===== config.mk =====
export PLATFORM = ihp-sg13g2
export DESIGN_NAME = tick_sequencer_flat
export DESIGN_NICKNAME = d
export VERILOG_FILES = /design/src/rtl/tick_sequencer_if.sv /design/src/rtl/tick_sequencer.sv /design/src/flat_wrapper.sv
export SDC_FILE = /design/constraint.sdc
export NUM_CORES = 1
export LEC_CHECK = 0
export ABC_CLOCK_PERIOD_IN_PS = 1860
export BUFFER_PORTS_ARGS = -buffer_cell sg13g2_buf_4
export CORE_ASPECT_RATIO = 1.2
export CORE_MARGIN = 20
export CORE_UTILIZATION = 55
export CTS_CLUSTER_SIZE = 6
export DETAILED_ROUTE_END_ITERATION = 10
export PLACE_DENSITY = 0.79
export SLEW_MARGIN = 20
export SYNTH_ARGS = -nofsm -noshare
export SYNTH_HDL_FRONTEND = slang
export SYNTH_SLANG_ARGS = --single-unit

===== constraint.sdc =====
create_clock -name clk -period 1.86 [get_ports clk]
set_clock_uncertainty 0.05 [all_clocks]
set_input_delay 0.186 -clock clk [delete_from_list [all_inputs] [get_ports clk]]
set_output_delay 0.186 -clock clk [all_outputs]
set_load 0.02 [all_outputs]

===== src/rtl/tick_sequencer_if.sv =====
// Configuration handshake between control logic and the tick sequencer.
// The master issues commands and the sequencer (slave) reports readiness.
interface tick_sequencer_if #(
  parameter int CNT_W   = 32,
  parameter int BURST_W = 8
);
  logic               cfg_valid;
  logic               cfg_ready;
  logic [1:0]         cfg_mode;
  logic [CNT_W-1:0]   cfg_half;
  logic [BURST_W-1:0] cfg_count;

  modport master (
    output cfg_valid, cfg_mode, cfg_half, cfg_count,
    input  cfg_ready
  );

  modport slave (
    input  cfg_valid, cfg_mode, cfg_half, cfg_count,
    output cfg_ready
  );
endinterface


===== src/rtl/tick_sequencer.sv =====
// Square-wave divider with idle / continuous / fixed-length burst sequencing,
// reconfigured through a valid/ready command port.
module tick_sequencer #(
  parameter int CNT_W        = 32,
  parameter int BURST_W      = 8,
  parameter int DEFAULT_HALF = 25000000
) (
  input  logic             clk,
  input  logic             rst,
  tick_sequencer_if.slave  cfg,
  output logic             fout,
  output logic             busy,
  output logic             done
);
  typedef enum logic [1:0] {IDLE, RUN, BURST} state_t;

  localparam logic [1:0] M_STOP  = 2'b00;
  localparam logic [1:0] M_RUN   = 2'b01;
  localparam logic [1:0] M_BURST = 2'b10;
  localparam logic [1:0] M_RSVD  = 2'b11;

  state_t             state, state_n;
  logic [CNT_W-1:0]   cnt, cnt_n, half, half_n;
  logic [BURST_W-1:0] rem, rem_n;
  logic               fout_n, done_n;
  logic               accept, wrap;

  assign cfg.cfg_ready = rst && (state != BURST);
  assign accept        = cfg.cfg_valid && cfg.cfg_ready;
  assign wrap          = (cnt == half - CNT_W'(1));
  assign busy          = (state == RUN) || (state == BURST);

  always_ff @(posedge clk) begin
    if (!rst) begin
      state <= IDLE;
      cnt   <= '0;
      half  <= CNT_W'(DEFAULT_HALF);
      rem   <= '0;
      fout  <= 1'b0;
      done  <= 1'b0;
    end else begin
      state <= state_n;
      cnt   <= cnt_n;
      half  <= half_n;
      rem   <= rem_n;
      fout  <= fout_n;
      done  <= done_n;
    end
  end

  always_comb begin
    state_n = state;
    cnt_n   = cnt;
    half_n  = half;
    rem_n   = rem;
    fout_n  = fout;
    done_n  = 1'b0;
    // A reserved-mode accept falls through so counting continues untouched.
    if (accept && (cfg.cfg_mode != M_RSVD)) begin
      half_n = (cfg.cfg_half == '0) ? CNT_W'(1) : cfg.cfg_half;
      cnt_n  = '0;
      fout_n = 1'b0;
      unique case (cfg.cfg_mode)
        M_RUN:   state_n = RUN;
        M_BURST: begin
          if (cfg.cfg_count != '0) begin
            state_n = BURST;
            rem_n   = cfg.cfg_count;
          end else begin
            state_n = IDLE;
            done_n  = 1'b1;
          end
        end
        M_STOP:  state_n = IDLE;
        default: state_n = IDLE;
      endcase
    end else if (state != IDLE) begin
      if (wrap) begin
        cnt_n  = '0;
        fout_n = ~fout;
        // A period ends on the falling toggle; the last one closes the burst.
        if ((state == BURST) && fout) begin
          rem_n = rem - BURST_W'(1);
          if (rem == BURST_W'(1)) begin
            state_n = IDLE;
            done_n  = 1'b1;
          end
        end
      end else begin
        cnt_n = cnt + CNT_W'(1);
      end
    end
  end
endmodule


===== src/flat_wrapper.sv =====
// flat-port wrapper written by rule: the top's interface ports become plain ports
module tick_sequencer_flat 
#(
  parameter int CNT_W        = 32,
  parameter int BURST_W      = 8,
  parameter int DEFAULT_HALF = 25000000
)
  (clk, rst, fout, busy, done, cfg_cfg_valid, cfg_cfg_mode, cfg_cfg_half, cfg_cfg_count, cfg_cfg_ready);
  tick_sequencer_if #(.CNT_W(CNT_W), .BURST_W(BURST_W)) cfg_i ();
  input  logic clk;
  input  logic rst;
  output logic fout;
  output logic busy;
  output logic done;
  input wire logic [$bits(cfg_i.cfg_valid)-1:0] cfg_cfg_valid;
  input wire logic [$bits(cfg_i.cfg_mode)-1:0] cfg_cfg_mode;
  input wire logic [$bits(cfg_i.cfg_half)-1:0] cfg_cfg_half;
  input wire logic [$bits(cfg_i.cfg_count)-1:0] cfg_cfg_count;
  output wire logic [$bits(cfg_i.cfg_ready)-1:0] cfg_cfg_ready;
  assign cfg_i.cfg_valid = cfg_cfg_valid;
  assign cfg_i.cfg_mode = cfg_cfg_mode;
  assign cfg_i.cfg_half = cfg_cfg_half;
  assign cfg_i.cfg_count = cfg_cfg_count;
  assign cfg_cfg_ready = cfg_i.cfg_ready;
  tick_sequencer #(.CNT_W(CNT_W), .BURST_W(BURST_W), .DEFAULT_HALF(DEFAULT_HALF)) u_core (.clk(clk), .rst(rst), .cfg(cfg_i), .fout(fout), .busy(busy), .done(done));
endmodule

== Yosys cells after proc, flatten, opt, wreduce, memory -nomap -nowiden ==
Index checks and enable logic that the tools add are counted.
Operators by class
  add/sub/neg operators: 3
  eq/ne operators: 10
  muxes and demuxes: 22
  bitwise logic cells: 2
  reductions and logical operators: 16
Operator list (number)
  two-way mux 32 bit: 2
  two-way mux 8 bit: 6
  adder 32 x 1 -> 32 bit (second input constant): 1
  equality test 32 bit: 1
  zero test 32 bit: 1
  subtractor 32 x 1 -> 32 bit (second input constant): 1
  two-way mux 2 bit: 6
  nonzero test 2 bit: 5
  equality test 8 x 1 -> 1 bit (second input constant): 1
  != test 2 bit (second input constant): 4
  nonzero test 8 bit: 1
  subtractor 8 x 1 -> 8 bit (second input constant): 1
  two-way mux 1 bit: 7
  AND reduction 5 bit: 1
  equality test 2 x 1 -> 1 bit (second input constant): 2
  equality test 2 bit (second input constant): 2
  logical AND 1 bit: 4
  one-hot mux 2 bit (2 select lines): 1
  AND reduction 4 bit: 1
  inverter 1 bit: 2
  AND reduction 2 bit: 1
  OR reduction 2 bit: 1
  logical OR 1 bit: 1
Word-level totals
  bits in registers: 76
  bits of input ports: 45
  output and inout bits: 4
  word-level logic and storage cells: 59

== Logic depth before layout (Yosys ltp) ==
Gate-level depths: netlist of the first run.
  word-level depth: 6
  gate-level depth with buffers: 13
  gate-level depth less buffers: 8

== Worst setup path after synthesis of the first run ==
OpenSTA, ideal clock, no wires.
  path kind: reg2reg
  start: register u_core.half[0]
  end: register u_core.cnt[11]
  setup time: 0.120 ns
  arrival: 1.879 ns
  required time: 1.690 ns
  setup slack: -0.189 ns
  cell stages (with the launch flop): 14
  period minus slack after synthesis: 2.049 ns
  path through: dfrbpq_1 -> buf_8 -> or4_1 -> buf_4 -> or4_1 -> buf_4 -> nor4_1 -> mux2_1 -> nor4_2 -> nand4_1 -> o21ai_1 -> buf_2 -> buf_8 -> nor2_1
On the way
  word-level cells in the longest chain between the ends: 3
RTL lines
  from (decl): RTL line tick_sequencer.sv:23  | logic [CNT_W-1:0] cnt, cnt_n, half, half_n;
  from (signal assigned): RTL line tick_sequencer.sv:37  | half <= CNT_W'(DEFAULT_HALF);
  from (signal assigned): RTL line tick_sequencer.sv:44  | half <= half_n;
  subtractor 32 x 1 -> 32 bit: RTL line tick_sequencer.sv:30  | assign wrap = (cnt == half - CNT_W'(1));
  equality test 32 bit: RTL line tick_sequencer.sv:30
  two-way mux 32 bit: RTL line tick_sequencer.sv:78  | if (wrap) begin
  to (signal assigned): RTL line tick_sequencer.sv:43  | cnt <= cnt_n;
  to (decl): RTL line tick_sequencer.sv:23
No other way between the ends.
A chain may end at the register's enable or synchronous reset.

== Worst setup path after layout of the first run ==
  start: register u_core.half[0]
  end: register u_core.cnt[7]
The elaborated chain is that of the path after synthesis.

==> results.toml, run 1 <==
[die]
tap-cell-count = 0
core_um2 = 16600
ios = 49
dieWidth_um = 159
rows = 37
dieArea_um2 = 29200
die_height_um = 183
start_util_pct = 56.5

[routing]
vias = 5023
post_drt_via_cell_ratio = 5.98
wirelength_um = 19600
wirelength_metal2_um = 10700
wl_per_cell_um = 23.3
drtIter0Drc = 442
drc_errors = 0
detail-route-antenna-nets = 0
wl_metal4_um = 1420
wl_metal3_um = 7410
drt_pass1_iterations = 7

[critical_path]
rrSetupSlack_ns = -0.15
required_ns = 1.99
ff2ff_path_depth = 11
cp_cell_sequence = "or4_1, or4_1, buf_4, nor3_2, mux2_2, nor4_2, nand4_1, o21ai_1, buf_4, buf_8, nor2_1"
end_kind = "flop"
cp.arrival_ns = 2.14
worstReg2RegStart = "u_core.half[0]$_SDFFE_PN0P_"
path_buf_inv = 3
slowest_delay_ns = 0.22
slowest_stage = "or4_1"
crit_family = "simple AND/OR/NAND/NOR gates"
worstSetupPathType = "flop to flop"
regToRegEndpoint = "u_core.cnt[7]$_SDFFE_PP0P_"
cp-start-kind = "flop"
cp_max_fo = 8

[min_path]
min_path_cells = 3
hp-class = "input port to flop"
worstHoldEndpoint = "u_core.half[27]$_SDFFE_PN0P_"
min_from = "cfg_cfg_half[27]"

[finish]
fillers = 801
final_nets = 883
diodes = 0
fin_area_um2 = 11800
most-common-layout-cells = "89 x nand2_1, 81 x buf_1, 76 x dfrbpq_1, 76 x tiehi, 65 x nor2_1"
area_delta_synth_final_pct = 25.7
layout_commonest_cell = "nand2_1"
drive_gt1_share_pct = 12.4

[sta]
hold_viol = 0
rsz0062_at_grt = "true"
min_period_ns = 2.01
setup_viol = 39
max_slew_margin_pct = 82.8
post-route-period-util_pct = 108
worst_pin_slew_ns = 0.431
drv_fanout = 1
setup_slack_ns = -0.150
clock.fmax_mhz = 498
finalMaxSlewViolations = 0
timing.hold.ws_ns = 0.0170

[logic_synthesis]
synth-simple-area-share_pct = 34.9
yosys_warnings = 1
synth_top_cell_by_area = "dfrbpq_1"
synth_area_per_cell_um2 = 14.6
synth_area_leaders = "dfrbpq_1 40%, nand2_1 6.9%, nor2_1 5.1%"
ys_types = 33
synth_top_area_share_pct = 39.6
synth_compound_area_share_pct = 7.64
synth-seq-area-share_pct = 39.6
synth_comb_area_leader = "simple AND/OR/NAND/NOR gates"
syn-cell-area_um2 = 9400
synth-seq-cells = 76
syn_inst = 642
synth-xor-area-share_pct = 8.65
synth_mux_area_share_pct = 2.70

[status]
outcome = "finished with violations"
violations = "max-fanout violations, negative setup slack"

[job]
maxCapViolations = 0

[clock_network]
cts_htree_levels = 4
clk_pin_slew_worst_paths_ns = 0.03
cts_buffer_depth = 2
clock-sinks = 76
numCtsBuffers = 17
cts_tree = "done"
clock_latency_ns = 0.30
cts_root_buf = "buf_8"

[power_and_ir_drop]
power_leakage_nw = 371
max-vdd-ir-drop_v = 0.00465
p_per_area_nw_per_um2 = 385

[place]
io_buffers = 48
post-dp-hpwl_um = 15900
place_area_um2 = 10900
routabilityCongestion = 0.513

[grt]
antenna_found_initial = 0
grt_pass1_wl_um = 31900
grt_overflow_total = 0
grt_pass1_vias = 5083
grt_max_degree = 17
grt_usage_pct = 9.48
[stage by stage]
step                      utilization [%]  TNS, ns  instances  total power, W  setup slack [ns]
final                                71.0    -4.43        840         0.00455            -0.150
after global routing                 71.0    -8.67        840         0.00469            -0.256
after CTS                            70.9    -2.63        840         0.00457           -0.0993
after detailed placement             65.7    -3.04        813         0.00272            -0.126
after global placement               65.7    -2.01        813         0.00270           -0.0945
after floorplan                         -    -2.94        717         0.00257           -0.0977
[logic make-up after synthesis]
group,Yosys count
muxes,14
other,1
xor gates and xnor gates,56
AOI/OAI and AO/OA,74
buffers and inverters,66
and+or+nand+nor,355
DFF,76
[cells in the mapped netlist (all sizes together)]
library cell / number
nand2: 90
dfrbpq: 76
nor2: 67
buf: 49
nand3: 36
a21oi: 32
xnor2: 31
nor4: 27
o21ai: 25
xor2: 25
nand4: 24
nor2b: 21
nor3: 21
inv: 17
mux2: 14
or2: 13
a22oi: 10
and2: 10
and3: 10
and4: 10
nand2b: 9
or3: 9
a21o: 5
nand3b: 4
or4: 4
a221oi: 2
tiehi: 1
[worst max path at each step]
stage	endpoint	slack [ns]	cells past startpoint	from
floorplan	u_core.cnt[11]$_SDFFE_PP0P_	-0.1	13	u_core.half[0]$_SDFFE_PN0P_
global placement	u_core.cnt[31]$_SDFFE_PP0P_	-0.09	11	u_core.half[0]$_SDFFE_PN0P_
detailed placement	u_core.cnt[17]$_SDFFE_PP0P_	-0.13	11	u_core.half[0]$_SDFFE_PN0P_
CTS	u_core.cnt[7]$_SDFFE_PP0P_	-0.1	11	u_core.half[6]$_SDFFE_PN1P_
global route	u_core.cnt[7]$_SDFFE_PP0P_	-0.26	11	u_core.half[7]$_SDFFE_PN0P_
finish	u_core.cnt[7]$_SDFFE_PP0P_	-0.15	11	u_core.half[0]$_SDFFE_PN0P_
[sequential cells by signal (all words and copies together), names as in the netlist]
signal and cells:
u_core.rem 8, u_core.state 2, u_core.done 1, u_core.cnt 32, u_core.half 32, u_core.fout 1
[final cells by class]
type | count | area [um2] | area share (%)
multi-input combinational | 499 | 5110 | 43.2
sequential | 76 | 3720 | 31.5
timing repair buffer | 151 | 1580 | 13.3
clock buffer | 17 | 749 | 6.34
tie | 76 | 552 | 4.67
inverter | 17 | 92.5 | 0.783
clock inverter | 4 | 21.8 | 0.184
[report_power, final]
part	switching (W)	internal (W)
Combinational	0.000239	0.000197
Clock	0.000538	0.00129
Sequential	0.0000282	0.00226
[worst reg2reg max path, delay by kind of cell (launching register included)]
kind | cells | stage delay, ns
compound gates | 1 | 0.20
buf+inv | 3 | 0.38
simple gates | 6 | 0.87
mux | 1 | 0.22
flops | 1 | 0.18
[per-layer routing]
metal	vias to the layer above	track usage, %	part of all wire, %
Metal1	2587	-	-
Metal2	2230	26.3	55
Metal3	206	12.8	38
Metal4	0	0.677	7.2
Metal5	-	0	0
[repair_timing]
| item | 4_1_cts | 5_1_grt |
|---|---|---|
| pin swaps | 4 | 8 |
| setup buffers | 5 | 0 |
| endpoints found under the setup margin | 38 | 43 |
| endpoints found under the hold margin | 1 | 0 |
| hold buffers | 1 | 0 |
| gates resized for setup | 6 | 4 |
Power figures use the tool's default switching activity.
==> inputs of run 2 (changes only) <==
CORE_UTILIZATION = 45   (was 55)
PLACE_DENSITY = 0.66   (was 0.79)
REMOVE_ABC_BUFFERS = 1   (was unset)
==> results.toml, run 2 (synthesis results as in run 1) <==
[status]
outcome = "finished with violations"
violations = "max-fanout violations, negative setup slack"

[clock_network]
cts_tree = "done"
clock-sinks = 76
cts_htree_levels = 4
cts_root_buf = "buf_8"
clk_pin_slew_worst_paths_ns = 0.03
numCtsBuffers = 17
clock_latency_ns = 0.30
cts_buffer_depth = 2

[critical_path]
cp-start-kind = "flop"
rrSetupSlack_ns = -0.18
cp.arrival_ns = 2.16
cp_max_fo = 6
worstSetupPathType = "flop to flop"
ff2ff_path_depth = 13
end_kind = "flop"
required_ns = 1.98
worstReg2RegStart = "u_core.half[0]$_SDFFE_PN0P_"
regToRegEndpoint = "u_core.rem[2]$_SDFFE_PN0P_"

[finish]
diodes = 0
fin_cells = 843
layout_commonest_cell = "nand2_1"
most-common-layout-cells = "89 x nand2_1, 79 x buf_1, 76 x tiehi"
top_regs = "u_core.cnt x32, u_core.half x32, u_core.rem x8"
regArea_um2 = 3720
multiInputGateArea_um2 = 5250
fillers = 1121
drive_gt1_share_pct = 17.1
final_nets = 886
area_delta_synth_final_pct = 28.3

[sta]
max_slew_margin_pct = 83.9
finalMaxSlewViolations = 0
timing.hold.ws_ns = 0.0118
setup_slack_ns = -0.177
clock.fmax_mhz = 491
post-route-period-util_pct = 110
drv_fanout = 1
rsz0062_at_grt = "true"
setup_viol = 43
min_period_ns = 2.04
worst_pin_slew_ns = 0.403
fin_setup_tns_ns = -4.80
hold_viol = 0

[job]
maxCapViolations = 0

[die]
dieArea_um2 = 34100
tap-cell-count = 0
dieWidth_um = 172
start_util_pct = 46.1
core_um2 = 20400
die_height_um = 198
ios = 49
rows = 41

[power_and_ir_drop]
max-vdd-ir-drop_v = 0.0180
p_per_area_nw_per_um2 = 379
power_leakage_nw = 587
total_power_w = 0.00458

[routing]
wl_per_cell_um = 23.0
detail-route-antenna-nets = 0
vias = 4861
drt_pass1_iterations = 4
drtIter0Drc = 254
post_drt_via_cell_ratio = 5.77
drc_errors = 0
wirelength_um = 19400

[grt]
grt_max_degree = 17
grt_pass1_wl_um = 31000
antenna_found_initial = 0
grt_usage_pct = 7.96
grt_pass1_vias = 4867
grt_overflow_total = 0

[min_path]
min_path_cells = 3
min_from = "cfg_cfg_half[10]"
hp-class = "input port to flop"
worstHoldEndpoint = "u_core.half[10]$_SDFFE_PN0P_"

[place]
io_buffers = 48
post-dp-hpwl_um = 15600
routabilityCongestion = 0.500
dp_cells = 807
==> run 2: layout make-up <==
| type | instances | area share, % |
|---|---|---|
| clock buffers | 17 | 6.21 |
| multi-input cells | 499 | 43.5 |
| inverters | 17 | 0.767 |
| repair buffers | 154 | 13.9 |
| clock inverters | 4 | 0.180 |
| tie cells | 76 | 4.57 |
| flip-flops and latches | 76 | 30.9 |
==> run 2: metal layers <==
| layer | routed length [um] | track usage, % |
|---|---|---|
| Metal2 | 11400 | 21.6 |
| Metal3 | 7520 | 11.3 |
| Metal4 | 521 | 0 |
| Metal5 | 0 | 0 |
==> run 2: what timing repair did <==
action	CTS	global route
setup buffers	7	7
pin swaps	26	36
gates cloned	0	0
resized for setup	25	34
hold buffers	1	1
setup endpoints to repair	43	43
hold endpoints to repair	1	1
==> run 2: worst max path at each step <==
stage / start / to / slack [ns] / cells past startpoint
after floorplan: u_core.half[0]$_SDFFE_PN0P_ / u_core.cnt[0]$_SDFFE_PP0P_ / -0.95 / 8
after global placement: u_core.half[0]$_SDFFE_PN0P_ / u_core.cnt[22]$_SDFFE_PP0P_ / -0.10 / 11
after detailed placement: u_core.half[0]$_SDFFE_PN0P_ / u_core.cnt[24]$_SDFFE_PP0P_ / -0.15 / 11
after CTS: u_core.half[3]$_SDFFE_PN0P_ / u_core.cnt[10]$_SDFFE_PP0P_ / -0.10 / 11
after global routing: u_core.half[3]$_SDFFE_PN0P_ / u_core.rem[4]$_SDFFE_PN0P_ / -0.28 / 12
final: u_core.half[0]$_SDFFE_PN0P_ / u_core.rem[2]$_SDFFE_PN0P_ / -0.18 / 13
==> run 2: worst max-delay path, cell delays in order (launching register included) <==
cell	delay [ns]
dfrbpq_1	0.18
or4_1	0.21
or4_1	0.29
buf_2	0.13
nor2_2	0.07
mux2_1	0.18
nor4_2	0.15
buf_1	0.11
nand3_1	0.10
buf_4	0.12
buf_1	0.07
buf_4	0.07
o21ai_1	0.09
nand3b_1	0.08
==> run 2: stage by stage <==
stage,utilization (%),setup WS (ns),cell area [um2]
3_5_place_dp,53.4,-0.148,10900
3_3_place_gp,53.4,-0.104,10900
6_report,59.2,-0.177,12100
5_1_grt,59.2,-0.275,12100
2_1_floorplan,-,-0.950,9430
4_1_cts,58.1,-0.104,11800
==> run 2: power breakdown <==
group | switching (W) | internal, W
Clock | 0.000558 | 0.00129
Combinational | 0.000246 | 0.000201
Sequential | 0.0000249 | 0.00226
Total | 0.000829 | 0.00375
==> inputs of run 3 (changes only) <==
CORE_ASPECT_RATIO = 0.9   (was 1.2)
CORE_UTILIZATION = 55   (was 45)
PLACE_DENSITY = 0.79   (was 0.66)
==> results.toml, run 3 (synthesis results as in run 1) <==
[status]
outcome = "finished with violations"
violations = "max-fanout violations, negative setup slack"

[critical_path]
cp.arrival_ns = 2.26
ff2ff_path_depth = 10
startpoint = "u_core.half[0]$_SDFFE_PN0P_"
worstReg2RegStart = "u_core.half[0]$_SDFFE_PN0P_"
end_kind = "flop"
regToRegEndpoint = "u_core.cnt[11]$_SDFFE_PP0P_"
rrSetupSlack_ns = -0.23
cp_max_fo = 4
cp-start-kind = "flop"
required_ns = 2.03
worstSetupPathType = "flop to flop"

[grt]
grt_max_degree = 17
grt_usage_pct = 9.44
antenna_found_initial = 0
grt_pass1_wl_um = 31700
grt_pass1_vias = 4989
grt_overflow_total = 0

[die]
tap-cell-count = 0
die_height_um = 164
dieWidth_um = 178
rows = 32
dieArea_um2 = 29200
start_util_pct = 56.6
ios = 49
core_um2 = 16600

[clock_network]
clock_latency_ns = 0.34
cts_buffer_depth = 2
cts_htree_levels = 4
numCtsBuffers = 17
cts_root_buf = "buf_4"
clock-sinks = 76
clk_pin_slew_worst_paths_ns = 0.03
cts_tree = "done"

[finish]
drive_gt1_share_pct = 12.7
top_regs = "u_core.cnt x32, u_core.half x32, u_core.rem x8"
final_nets = 910
most-common-layout-cells = "89 x nand2_1, 76 x dfrbpq_1, 76 x tiehi"
diodes = 0
layout_commonest_cell = "nand2_1"
area_delta_synth_final_pct = 27.4
fillers = 755

[routing]
drtIter0Drc = 326
wirelength_um = 20200
vias = 5139
detail-route-antenna-nets = 0
wl_per_cell_um = 23.3
drt_pass1_iterations = 4
post_drt_via_cell_ratio = 5.93
drc_errors = 0

[sta]
worst_pin_slew_ns = 0.398
setup_slack_ns = -0.226
post-route-period-util_pct = 112
clock.fmax_mhz = 479
finalMaxSlewViolations = 0
rsz0062_at_grt = "true"
timing.hold.ws_ns = 0.0314
hold_viol = 0
drv_fanout = 1
max_slew_margin_pct = 84.1
min_period_ns = 2.09
setup_viol = 43

[power_and_ir_drop]
max-vdd-ir-drop_v = 0.00400
power_leakage_nw = 367
p_per_area_nw_per_um2 = 322

[min_path]
min_from = "cfg_cfg_half[0]"
hp-class = "input port to flop"
min_path_cells = 3
worstHoldEndpoint = "u_core.half[0]$_SDFFE_PN0P_"

[place]
post-place-ws_ns = -0.181
routabilityCongestion = 0.519
post-dp-hpwl_um = 15300
io_buffers = 48

[job]
maxCapViolations = 0
run 3: how the worst max path moves through the flow:
| stage | end | slack [ns] | cells past startpoint |
|---|---|---|---|
| after global routing | u_core.rem[1]$_SDFFE_PN0P_ | -0.33 | 12 |
| after detailed placement | u_core.cnt[17]$_SDFFE_PP0P_ | -0.18 | 11 |
| after floorplan | u_core.cnt[0]$_SDFFE_PP0P_ | -0.95 | 8 |
| after global placement | u_core.fout$_SDFFE_PP0P_ | -0.07 | 11 |
| after CTS | u_core.rem[1]$_SDFFE_PN0P_ | -0.15 | 12 |
| final | u_core.cnt[11]$_SDFFE_PP0P_ | -0.23 | 10 |
run 3: cell type report:
class | count | area, um2 | share of cell area (%)
multi-input cells | 499 | 5110 | 42.7
flip-flops and latches | 76 | 3720 | 31.1
repair buffers | 178 | 2090 | 17.4
tie cells | 76 | 552 | 4.60
clock buffers | 17 | 392 | 3.27
inverters | 17 | 92.5 | 0.772
clock inverters | 4 | 21.8 | 0.182
run 3: stage by stage:
step / setup TNS [ns] / area (um2) / util, % / std cells / total power (W)
2_1_floorplan: -33.54 / 9430 / - / 668 / 0.00253
3_3_place_gp: -1.56 / 10900 / 65.4 / 803 / 0.00270
3_5_place_dp: -6.29 / 10900 / 65.4 / 803 / 0.00271
4_1_cts: -5.14 / 11800 / 71.2 / 857 / 0.00385
5_1_grt: -11.96 / 12000 / 72.2 / 867 / 0.00399
6_report: -8.25 / 12000 / 72.2 / 867 / 0.00386
run 3: power breakdown:
part	switching, W	internal [W]
clock	0.000448	0.000655
sequential	0.0000255	0.00225
combinational	0.000250	0.000227
total	0.000724	0.00313
run 3: routing by layer:
layer,up-vias,GRT usage (%),wire (um)
Metal1,2649,-,-
Metal2,2292,25.5,11100
Metal3,196,13.7,8110
Metal4,2,0.0791,958
Metal5,-,0,4
run 3: repair_timing:
| action | 4_1_cts | 5_1_grt |
|---|---|---|
| hold buffers | 30 | 1 |
| pin swaps | 14 | 18 |
| endpoints found under the hold margin | 30 | 1 |
| endpoints found under the setup margin | 43 | 43 |
| gates resized for setup | 5 | 17 |
| setup buffers | 4 | 12 |
run 3: worst max-delay path, cell delays in order (launching register included):
cell	delay [ns]
dfrbpq_1	0.18
or4_1	0.22
or4_1	0.29
nor3_1	0.15
mux2_1	0.22
nor4_2	0.17
nand4_1	0.19
o21ai_1	0.19
buf_4	0.18
buf_2	0.10
nor2_1	0.04
